### src/rtl/dogx_sample_serializer.sv
// DOGX output link transmitter: buffers {alpha, sample} words in a small FIFO and
// serializes each as an 8-slot frame (sync, six 2-lane data slots, per-lane parity).
module dogx_sample_serializer #(
    parameter int DATA_W     = 11,
    parameter int FIFO_DEPTH = 2
) (
    input  logic                               CLK_24M,
    input  logic                               reset,
    input  logic                               sample_valid,
    input  logic signed [DATA_W-1:0]           sample_data,
    input  logic                               sample_alpha,
    input  logic                               enable_tx,
    input  logic                               clear_overflow,
    output logic                               frame_sync,
    output logic [1:0]                         sdata,
    output logic                               overflow_sticky,
    output logic [$clog2(FIFO_DEPTH+1)-1:0]    fifo_level
);

    localparam int WORD_W = DATA_W + 1;
    localparam int LANE_W = WORD_W / 2;
    localparam int PTR_W  = $clog2(FIFO_DEPTH);
    localparam int LVL_W  = $clog2(FIFO_DEPTH + 1);
    localparam logic [2:0] LAST_SLOT = 3'(LANE_W);

    typedef enum logic [1:0] {IDLE, SYNC, DATA, PARITY} state_t;

    // Picks every other bit of the word; odd=1 gives lane 0, odd=0 gives lane 1, MSB first.
    function automatic logic [LANE_W-1:0] lane_bits(input logic [WORD_W-1:0] w, input logic odd);
        logic [LANE_W-1:0] r;
        for (int i = 0; i < LANE_W; i++) begin
            r[i] = w[2*i + int'(odd)];
        end
        return r;
    endfunction

    logic [WORD_W-1:0] fifo_mem [FIFO_DEPTH];
    logic [PTR_W-1:0]  wr_ptr, rd_ptr;
    logic [WORD_W-1:0] head_word;
    logic              fifo_empty, fifo_full, push, pop, drop;

    state_t            state, state_nxt;
    logic [2:0]        slot, slot_nxt;
    logic              shift, frame_sync_nxt;
    logic [1:0]        sdata_nxt;
    logic [LANE_W-1:0] lane0_sr, lane1_sr;
    logic [1:0]        lane_par;

    assign head_word  = fifo_mem[rd_ptr];
    assign fifo_empty = (fifo_level == '0);
    assign fifo_full  = (fifo_level == LVL_W'(FIFO_DEPTH));
    // A pop on the same edge frees the slot, so a full FIFO can still accept.
    assign push       = sample_valid && (!fifo_full || pop);
    assign drop       = sample_valid && fifo_full && !pop;

    always_ff @(posedge CLK_24M or negedge reset) begin
        if (!reset) begin
            wr_ptr          <= '0;
            rd_ptr          <= '0;
            fifo_level      <= '0;
            overflow_sticky <= 1'b0;
        end else begin
            if (push) wr_ptr <= wr_ptr + PTR_W'(1);
            if (pop)  rd_ptr <= rd_ptr + PTR_W'(1);
            fifo_level <= fifo_level + LVL_W'(push) - LVL_W'(pop);
            if (drop)
                overflow_sticky <= 1'b1;
            else if (clear_overflow)
                overflow_sticky <= 1'b0;
        end
    end

    always_ff @(posedge CLK_24M) begin
        if (push) fifo_mem[wr_ptr] <= {sample_alpha, sample_data};
    end

    always_ff @(posedge CLK_24M or negedge reset) begin
        if (!reset) begin
            state <= IDLE;
            slot  <= '0;
        end else begin
            state <= state_nxt;
            slot  <= slot_nxt;
        end
    end

    always_comb begin
        state_nxt      = state;
        slot_nxt       = slot;
        pop            = 1'b0;
        shift          = 1'b0;
        frame_sync_nxt = 1'b0;
        sdata_nxt      = 2'b00;
        case (state)
            IDLE, PARITY: begin
                if (enable_tx && !fifo_empty) begin
                    state_nxt      = SYNC;
                    pop            = 1'b1;
                    frame_sync_nxt = 1'b1;
                end else begin
                    state_nxt = IDLE;
                end
            end
            SYNC: begin
                state_nxt = DATA;
                slot_nxt  = 3'd1;
                sdata_nxt = {lane1_sr[LANE_W-1], lane0_sr[LANE_W-1]};
                shift     = 1'b1;
            end
            DATA: begin
                if (slot == LAST_SLOT) begin
                    state_nxt = PARITY;
                    sdata_nxt = lane_par;
                end else begin
                    slot_nxt  = slot + 3'd1;
                    sdata_nxt = {lane1_sr[LANE_W-1], lane0_sr[LANE_W-1]};
                    shift     = 1'b1;
                end
            end
            default: state_nxt = IDLE;
        endcase
    end

    // Word is split into lanes and its parity precomputed at pop time.
    always_ff @(posedge CLK_24M) begin
        if (pop) begin
            lane0_sr <= lane_bits(head_word, 1'b1);
            lane1_sr <= lane_bits(head_word, 1'b0);
            lane_par <= {^lane_bits(head_word, 1'b0), ^lane_bits(head_word, 1'b1)};
        end else if (shift) begin
            lane0_sr <= lane0_sr << 1;
            lane1_sr <= lane1_sr << 1;
        end
    end

    always_ff @(posedge CLK_24M or negedge reset) begin
        if (!reset) begin
            frame_sync <= 1'b0;
            sdata      <= 2'b00;
        end else begin
            frame_sync <= frame_sync_nxt;
            sdata      <= sdata_nxt;
        end
    end

endmodule

### config.mk
export PLATFORM = asap7
export DESIGN_NAME = dogx_sample_serializer
export DESIGN_NICKNAME = d
export VERILOG_FILES = /design/src/rtl/dogx_sample_serializer.sv
export SDC_FILE = /design/constraint.sdc
export NUM_CORES = 1
export LEC_CHECK = 0
export BUFFER_PORTS_ARGS = -buffer_cell BUFx2_ASAP7_75t_R
export CAP_MARGIN = 20
export CORE_MARGIN = 0.5
export CORE_UTILIZATION = 35
export CORNER = BC
export CTS_BUF_LIST = BUFx2_ASAP7_75t_R
export DETAILED_ROUTE_END_ITERATION = 10
export GPL_TIMING_DRIVEN = 0
export SYNTH_ARGS = -nofsm -noshare
export SYNTH_HDL_FRONTEND = slang
export SYNTH_SLANG_ARGS = --single-unit
export TNS_END_PERCENT = 1
### constraint.sdc
# times in ps, capacitances in fF
create_clock -name CLK_24M -period 210 [get_ports CLK_24M]
set_input_delay 10.5 -clock CLK_24M [delete_from_list [all_inputs] [get_ports CLK_24M]]
set_output_delay 10.5 -clock CLK_24M [all_outputs]
set_load 1 [all_outputs]
==> flow_metrics.env, run 1 <==
export IMPL_power_leakage_nw=24.17
export IMPL_slew_headroom=0.8664
export IMPL_power_density_nw_per_um2=57320
export IMPL_fin_area_um2=43.38
export IMPL_yosys_warnings=1
export IMPL_finalCritPeriodShare=0.9428
export IMPL_setup_viol=0
export IMPL_seq_area_um2=16.01
export IMPL_synth_area_top_cells="DFFHQNx1 (31%), DFFASRHQNx1 (14%), AO21x1 (12%), NOR2x1 (5.6%), XNOR2x2 (4.9%)"
export IMPL_yosys_cell_types_count=31
export IMPL_grt_max_degree=17
export IMPL_final_nets=343
export IMPL_root_buffer="BUFx2"
export IMPL_holdBufCountCts=32
export IMPL_die_w_um=11.14
export IMPL_synth_adder_area_share=0
export IMPL_yosysMostFrequentCell="AO21x1"
export IMPL_dr_pass1_iters=2
export IMPL_tns_ps=0
export IMPL_grt_usage=0.06031
export IMPL_place_hpwl_um=409.3
export IMPL_ys_flop_type="DFFHQNx1"
export IMPL_h_tree_depth=2
export IMPL_synthesis_area_um2=36.00
export IMPL_ys_top_cells_by_count="AO21x1 (48), DFFHQNx1 (38), NOR2x1 (23)"
export IMPL_clkSinkCount=51
export IMPL_path_clk_slew_ps=38
export IMPL_synth_avg_cell_area_um2=0.1434
export IMPL_yosysTopAreaCell="DFFHQNx1"
export IMPL_synth_top_area_share=0.3078
export IMPL_num_rows=37
export IMPL_area_growth_pct=20.49
export IMPL_grt_pass1_wl_um=965
export IMPL_ys_ff_latch=51
export IMPL_min_path_type="in -> reg"
export IMPL_synth_compound_area_frac=0.2446
export IMPL_io_pins=23
export IMPL_wl_per_cell_um=1.384
export IMPL_finalCriticalPeriod_ps=198.0
export IMPL_viasPerCell=5.554
export IMPL_status="finished clean"
export IMPL_max_freq_ghz=5.051
export IMPL_synthSimpleGateAreaFrac=0.1442
export IMPL_cts_tree="built"
export IMPL_worstMarginPinSlew_ps=42.76
export IMPL_drc=0
export IMPL_antennaDiodeCount=0
export IMPL_ant_nets=0
export IMPL_syn_inst=251
export IMPL_ir_drop_uv=14770
export IMPL_hold_viol=0
export IMPL_grt_pass1_vias=2195
export IMPL_end_kind="flip-flop"
export IMPL_ys_seq_area_frac=0.4447
export IMPL_die_area_um2=124.1
export IMPL_synth_comb_area_leader="compound AO/OA/AOI/OAI gates"
export IMPL_worstPathArrival_ps=232
export IMPL_fillerInstances=539
export IMPL_die_h_um=11.14
export IMPL_routed_wl_um=555
export IMPL_clk_latency_ps=44
export IMPL_setup_worst_path_start_class="flip-flop"
export IMPL_post_cts_setup_buffers=0
export IMPL_rsz0062_at_grt="false"
export IMPL_drv_cap=0
export IMPL_clockBufferDepth=2
export IMPL_initial_core_util=0.3568
export IMPL_cp_max_fo=10
export IMPL_fin_skew_ps=5.261
export IMPL_grt_overflow=0
export IMPL_path_class="reg -> reg"
export IMPL_vias=2227
export IMPL_numCtsBuffers=5
export IMPL_synthArstFlopShare=0.2549
export IMPL_slew_violations=0
export IMPL_place_area_um2=40.28
export IMPL_synth_xor_area_frac=0.08708
export IMPL_core_um2=100.9
export IMPL_place_gp_congestion=0.5020
export IMPL_multi_input_area_um2=17.13
export IMPL_drive_above_1_share=0.4128
export IMPL_portBuffers=22
export IMPL_ctsResizeCount=0
export IMPL_cp_required_ps=244
export IMPL_first_iter_violations=32
==> stage by stage <==
step | setup WS, ps | utilization | instances | total power, mW | hold WS (ps)
3_5_place_dp | 15.41 | 0.3993 | 359 | 2.328 | 14.78
3_3_place_gp | 15.95 | 0.3993 | 359 | 2.319 | 14.79
2_1_floorplan | 26.09 | - | 263 | 2.185 | -6.404
4_1_cts | 12.72 | 0.4285 | 399 | 2.505 | 1.032
5_1_grt | 3.939 | 0.4300 | 401 | 2.585 | 0.7356
6_report | 12.01 | 0.4300 | 401 | 2.486 | 2.489
==> worst paths after layout <==
path | start | to | slack (ps) | cells after the start
hold reg to reg | lane0_sr[5] | sdata[0] | 34 | 1
hold / removal | sample_data[7] | fifo_mem[1][7] | 2 | 4
min in group asynchronous | reset | overflow_sticky | 10 | 5
max in group asynchronous | reset | sdata[0] | 185 | 5
setup / recovery | state[0] | lane0_sr[2] | 12 | 8
setup reg to reg | state[0] | lane0_sr[2] | 12 | 8
==> where the power goes <==
part | switching, mW | total (mW) | internal (mW)
logic | 0.614 | 1.46 | 0.846
registers | 0.154 | 0.856 | 0.703
clock network | 0.127 | 0.170 | 0.0426
==> routing by layer <==
metal | wire, um | share of wire | up-vias | track usage
M1 | - | - | 955 | -
M2 | 250 | 0.45 | 1188 | 0.1429
M3 | 268 | 0.48 | 72 | 0.1208
M4 | 27 | 0.049 | 12 | 0.01473
M5 | 8 | 0.014 | 0 | 0.01489
M6 | 0 | 0 | 0 | 0
M7 | 0 | 0 | - | 0
==> logic make-up (layout without fill, tap and decap cells) <==
| logic type | after synthesis | in the layout |
|---|---|---|
| compound gates | 89 | 89 |
| other cells | 1 | 13 |
| xor+xnor | 19 | 19 |
| flops | 51 | 51 |
| simple gates | 57 | 57 |
| buf+inv | 34 | 98 |
==> worst max-delay path, cell delays in order, from the launching register on <==
cell and delay [ps]:
DFFASRHQNx1 62, XNOR2x1 27, NAND2x2 14, AO21x2 18, INVx3 10, BUFx12f 15
AO21x1 16, AO21x1 18, OAI21x1 6
==> registers in the layout, summed over array words and instances (netlist names) <==
| register | count |
|---|---|
| fifo_level | 2 |
| fifo_mem | 24 |
| frame_sync | 1 |
| lane0_sr | 6 |
| lane1_sr | 6 |
| lane_par | 2 |
| overflow_sticky | 1 |
| rd_ptr | 1 |
| sdata | 2 |
| slot | 3 |
| state | 2 |
| wr_ptr | 1 |
==> layout make-up <==
cell class / instances / share of cell area
tie: 13 / 0.01311
inverter: 21 / 0.02252
buffer: 13 / 0.04235
timing repair buffer: 56 / 0.09412
sequential: 51 / 0.3691
multi-input combinational: 165 / 0.3950
tap: 74 / 0.04975
clock inverter: 3 / 0.005714
clock buffer: 5 / 0.008403
==> layout by cell type (no fill, tap or decap), drive strengths merged <==
master and n:
OR4 2, NOR2 23, TIEHI 13, XOR2 2
AO21 63, AND3 2, OA21 5, AOI21 3
XNOR2 17, OAI21 10, DFFHQN 38, BUF 74
AND2 19, AO32 3, DFFASRHQN 13, OAI22 4
INV 24, OA211 1, OR3 2, OR2 1
NAND2 8
Power figures use the tool's default switching activity.
==> inputs of run 2 (changes only) <==
--- a/config.mk
+++ b/config.mk
@@ -8,10 +8,11 @@
 export BUFFER_PORTS_ARGS = -buffer_cell BUFx2_ASAP7_75t_R
 export CAP_MARGIN = 20
 export CORE_MARGIN = 0.5
-export CORE_UTILIZATION = 35
+export CORE_UTILIZATION = 45
 export CORNER = BC
 export CTS_BUF_LIST = BUFx2_ASAP7_75t_R
 export DETAILED_ROUTE_END_ITERATION = 10
+export GPL_ROUTABILITY_DRIVEN = 0
 export GPL_TIMING_DRIVEN = 0
 export SYNTH_ARGS = -nofsm -noshare
 export SYNTH_HDL_FRONTEND = slang
==> flow_metrics.env, run 2 (synthesized netlist as in run 1, its figures left out) <==
export IMPL_max_freq_ghz=5.045
export IMPL_num_rows=32
export IMPL_top_register="fifo_mem"
export IMPL_ant_nets=0
export IMPL_core_um2=76.52
export IMPL_vias=2207
export IMPL_post_cts_setup_buffers=0
export IMPL_drv_cap=0
export IMPL_io_pins=23
export IMPL_area_growth_pct=19.36
export IMPL_power_density_nw_per_um2=57710
export IMPL_slowest_delay_ps=62
export IMPL_largest_reg_flops=24
export IMPL_portBuffers=22
export IMPL_fillerInstances=447
export IMPL_grt_overflow=0
export IMPL_power_internal_mw=1.589
export IMPL_viasPerCell=5.659
export IMPL_slew_violations=0
export IMPL_antennaDiodeCount=0
export IMPL_wl_per_cell_um=1.431
export IMPL_seq_power_share=0.346
export IMPL_setup_worst_path_start_class="flip-flop"
export IMPL_first_iter_violations=20
export IMPL_slew_headroom=0.8636
export IMPL_final_common_cell="BUFx2"
export IMPL_stdcell_count=390
export IMPL_ctsResizeCount=0
export IMPL_finalCritPeriodShare=0.9440
export IMPL_die_area_um2=98.88
export IMPL_setup_viol=0
export IMPL_min_path_type="in -> reg"
export IMPL_cp_common_cell="AO21x1"
export IMPL_die_w_um=9.944
export IMPL_mostFrequentLayoutCells="BUFx2 (62), AO21x1 (48), DFFHQNx1 (38), NOR2x1 (23), INVx1 (19)"
export IMPL_place_hpwl_um=405.8
export IMPL_grt_max_degree=16
export IMPL_drive_above_1_share=0.4080
export IMPL_grt_usage=0.07652
export IMPL_initial_core_util=0.4705
export IMPL_die_h_um=9.944
export IMPL_fin_skew_ps=4.585
export IMPL_power_frac_comb=0.589
export IMPL_final_util=0.5615
export IMPL_routed_wl_um=558
export IMPL_cp_required_ps=243
export IMPL_root_buffer="BUFx2"
export IMPL_switching_power_mw=0.8908
export IMPL_finalCriticalPeriod_ps=198.2
export IMPL_swShare=0.3593
export IMPL_pwr_share_clk=0.065
export IMPL_rsz0062_at_grt="false"
export IMPL_status="finished clean"
export IMPL_end_kind="flip-flop"
export IMPL_power_leakage_nw=24.08
export IMPL_clockBufferDepth=2
export IMPL_drc=0
export IMPL_clk_latency_ps=43
export IMPL_tns_ps=0
export IMPL_critPathSlowestCell="DFFASRHQNx1"
export IMPL_hold_ws_ps=3.021
export IMPL_crit_path_cell_trace="XNOR2x1, NAND2x2, AO21x2, INVx3, BUFx12f, AO21x1, AO21x1, OAI21x1"
export IMPL_cp_max_fo=10
export IMPL_worstPathArrival_ps=231
export IMPL_hold_viol=0
export IMPL_dr_pass1_iters=2
export IMPL_reg_top3="fifo_mem x24, lane0_sr x6, lane1_sr x6"
export IMPL_cts_tree="built"
export IMPL_post_place_cells=349
export IMPL_numCtsBuffers=5
export IMPL_path_clk_slew_ps=33
export IMPL_worstMarginPinSlew_ps=43.64
export IMPL_ir_drop_uv=9394
export IMPL_h_tree_depth=2
export IMPL_clkSinkCount=51
export IMPL_grt_pass1_wl_um=966
export IMPL_final_nets=342
export IMPL_grt_pass1_vias=2208
export IMPL_path_class="reg -> reg"
[run 2: repair_timing]
item,CTS,global route
endpoints found under the hold margin,40,0
hold buffers,33,0
endpoints found under the setup margin,0,0
[run 2: per-layer routing]
| layer | global-route usage | wire length, um |
|---|---|---|
| M2 | 0.1669 | 238 |
| M3 | 0.1604 | 281 |
| M4 | 0.02402 | 25 |
| M5 | 0.01980 | 13 |
| M6 | 0 | 0 |
| M7 | 0 | 0 |
[run 2: path summary, 6_finish.rpt]
check	startpoint	endpoint	slack (ps)	depth (start not counted)
worst max-delay path	state[0]	lane1_sr[1]	12	8
worst min-delay path	sample_data[2]	fifo_mem[0][2]	3	4
worst max register to register	state[0]	lane1_sr[1]	12	8
worst min register to register	lane1_sr[5]	sdata[1]	35	1
max in group asynchronous	reset	sdata[1]	184	5
min in group asynchronous	reset	wr_ptr	9	5
[run 2: stage by stage]
stage	area (um^2)	setup WS [ps]	total power, mW
floorplan	36.52	26.09	2.185
global placement	39.99	14.76	2.322
detailed placement	39.99	14.70	2.326
CTS	42.97	11.92	2.495
global route	42.97	4.533	2.573
finish	42.97	11.76	2.480
[run 2: worst max-delay path: cells and delay by family (launching register included)]
family	cells	cell delay (ps)
flip-flops	1	62
XOR/XNOR	1	27
buffers and inverters	2	25
AND/OR/NAND/NOR	1	14
AO/OA/AOI/OAI	4	57
[run 2: final cells by class]
cell class	instances	area (um^2)	area share
Buffer	13	1.837	0.04276
Clock buffer	5	0.3645	0.008483
Clock inverter	3	0.2041	0.004751
Inverter	21	0.9769	0.02273
Multi-Input combinational cell	165	17.13	0.3987
Sequential cell	51	16.01	0.3726
Tap cell	64	1.866	0.04343
Tie cell	13	0.5686	0.01323
Timing Repair Buffer	55	4.010	0.09332
[run 2: power groups by stage]
| stage | clock (mW) | combinational [mW] | sequential, mW |
|---|---|---|---|
| floorplan | 0 | 1.33 | 0.857 |
| global placement | 0 | 1.45 | 0.875 |
| detailed placement | 0 | 1.45 | 0.875 |
| CTS | 0.163 | 1.47 | 0.860 |
| global route | 0.174 | 1.53 | 0.872 |
| finish | 0.162 | 1.46 | 0.858 |
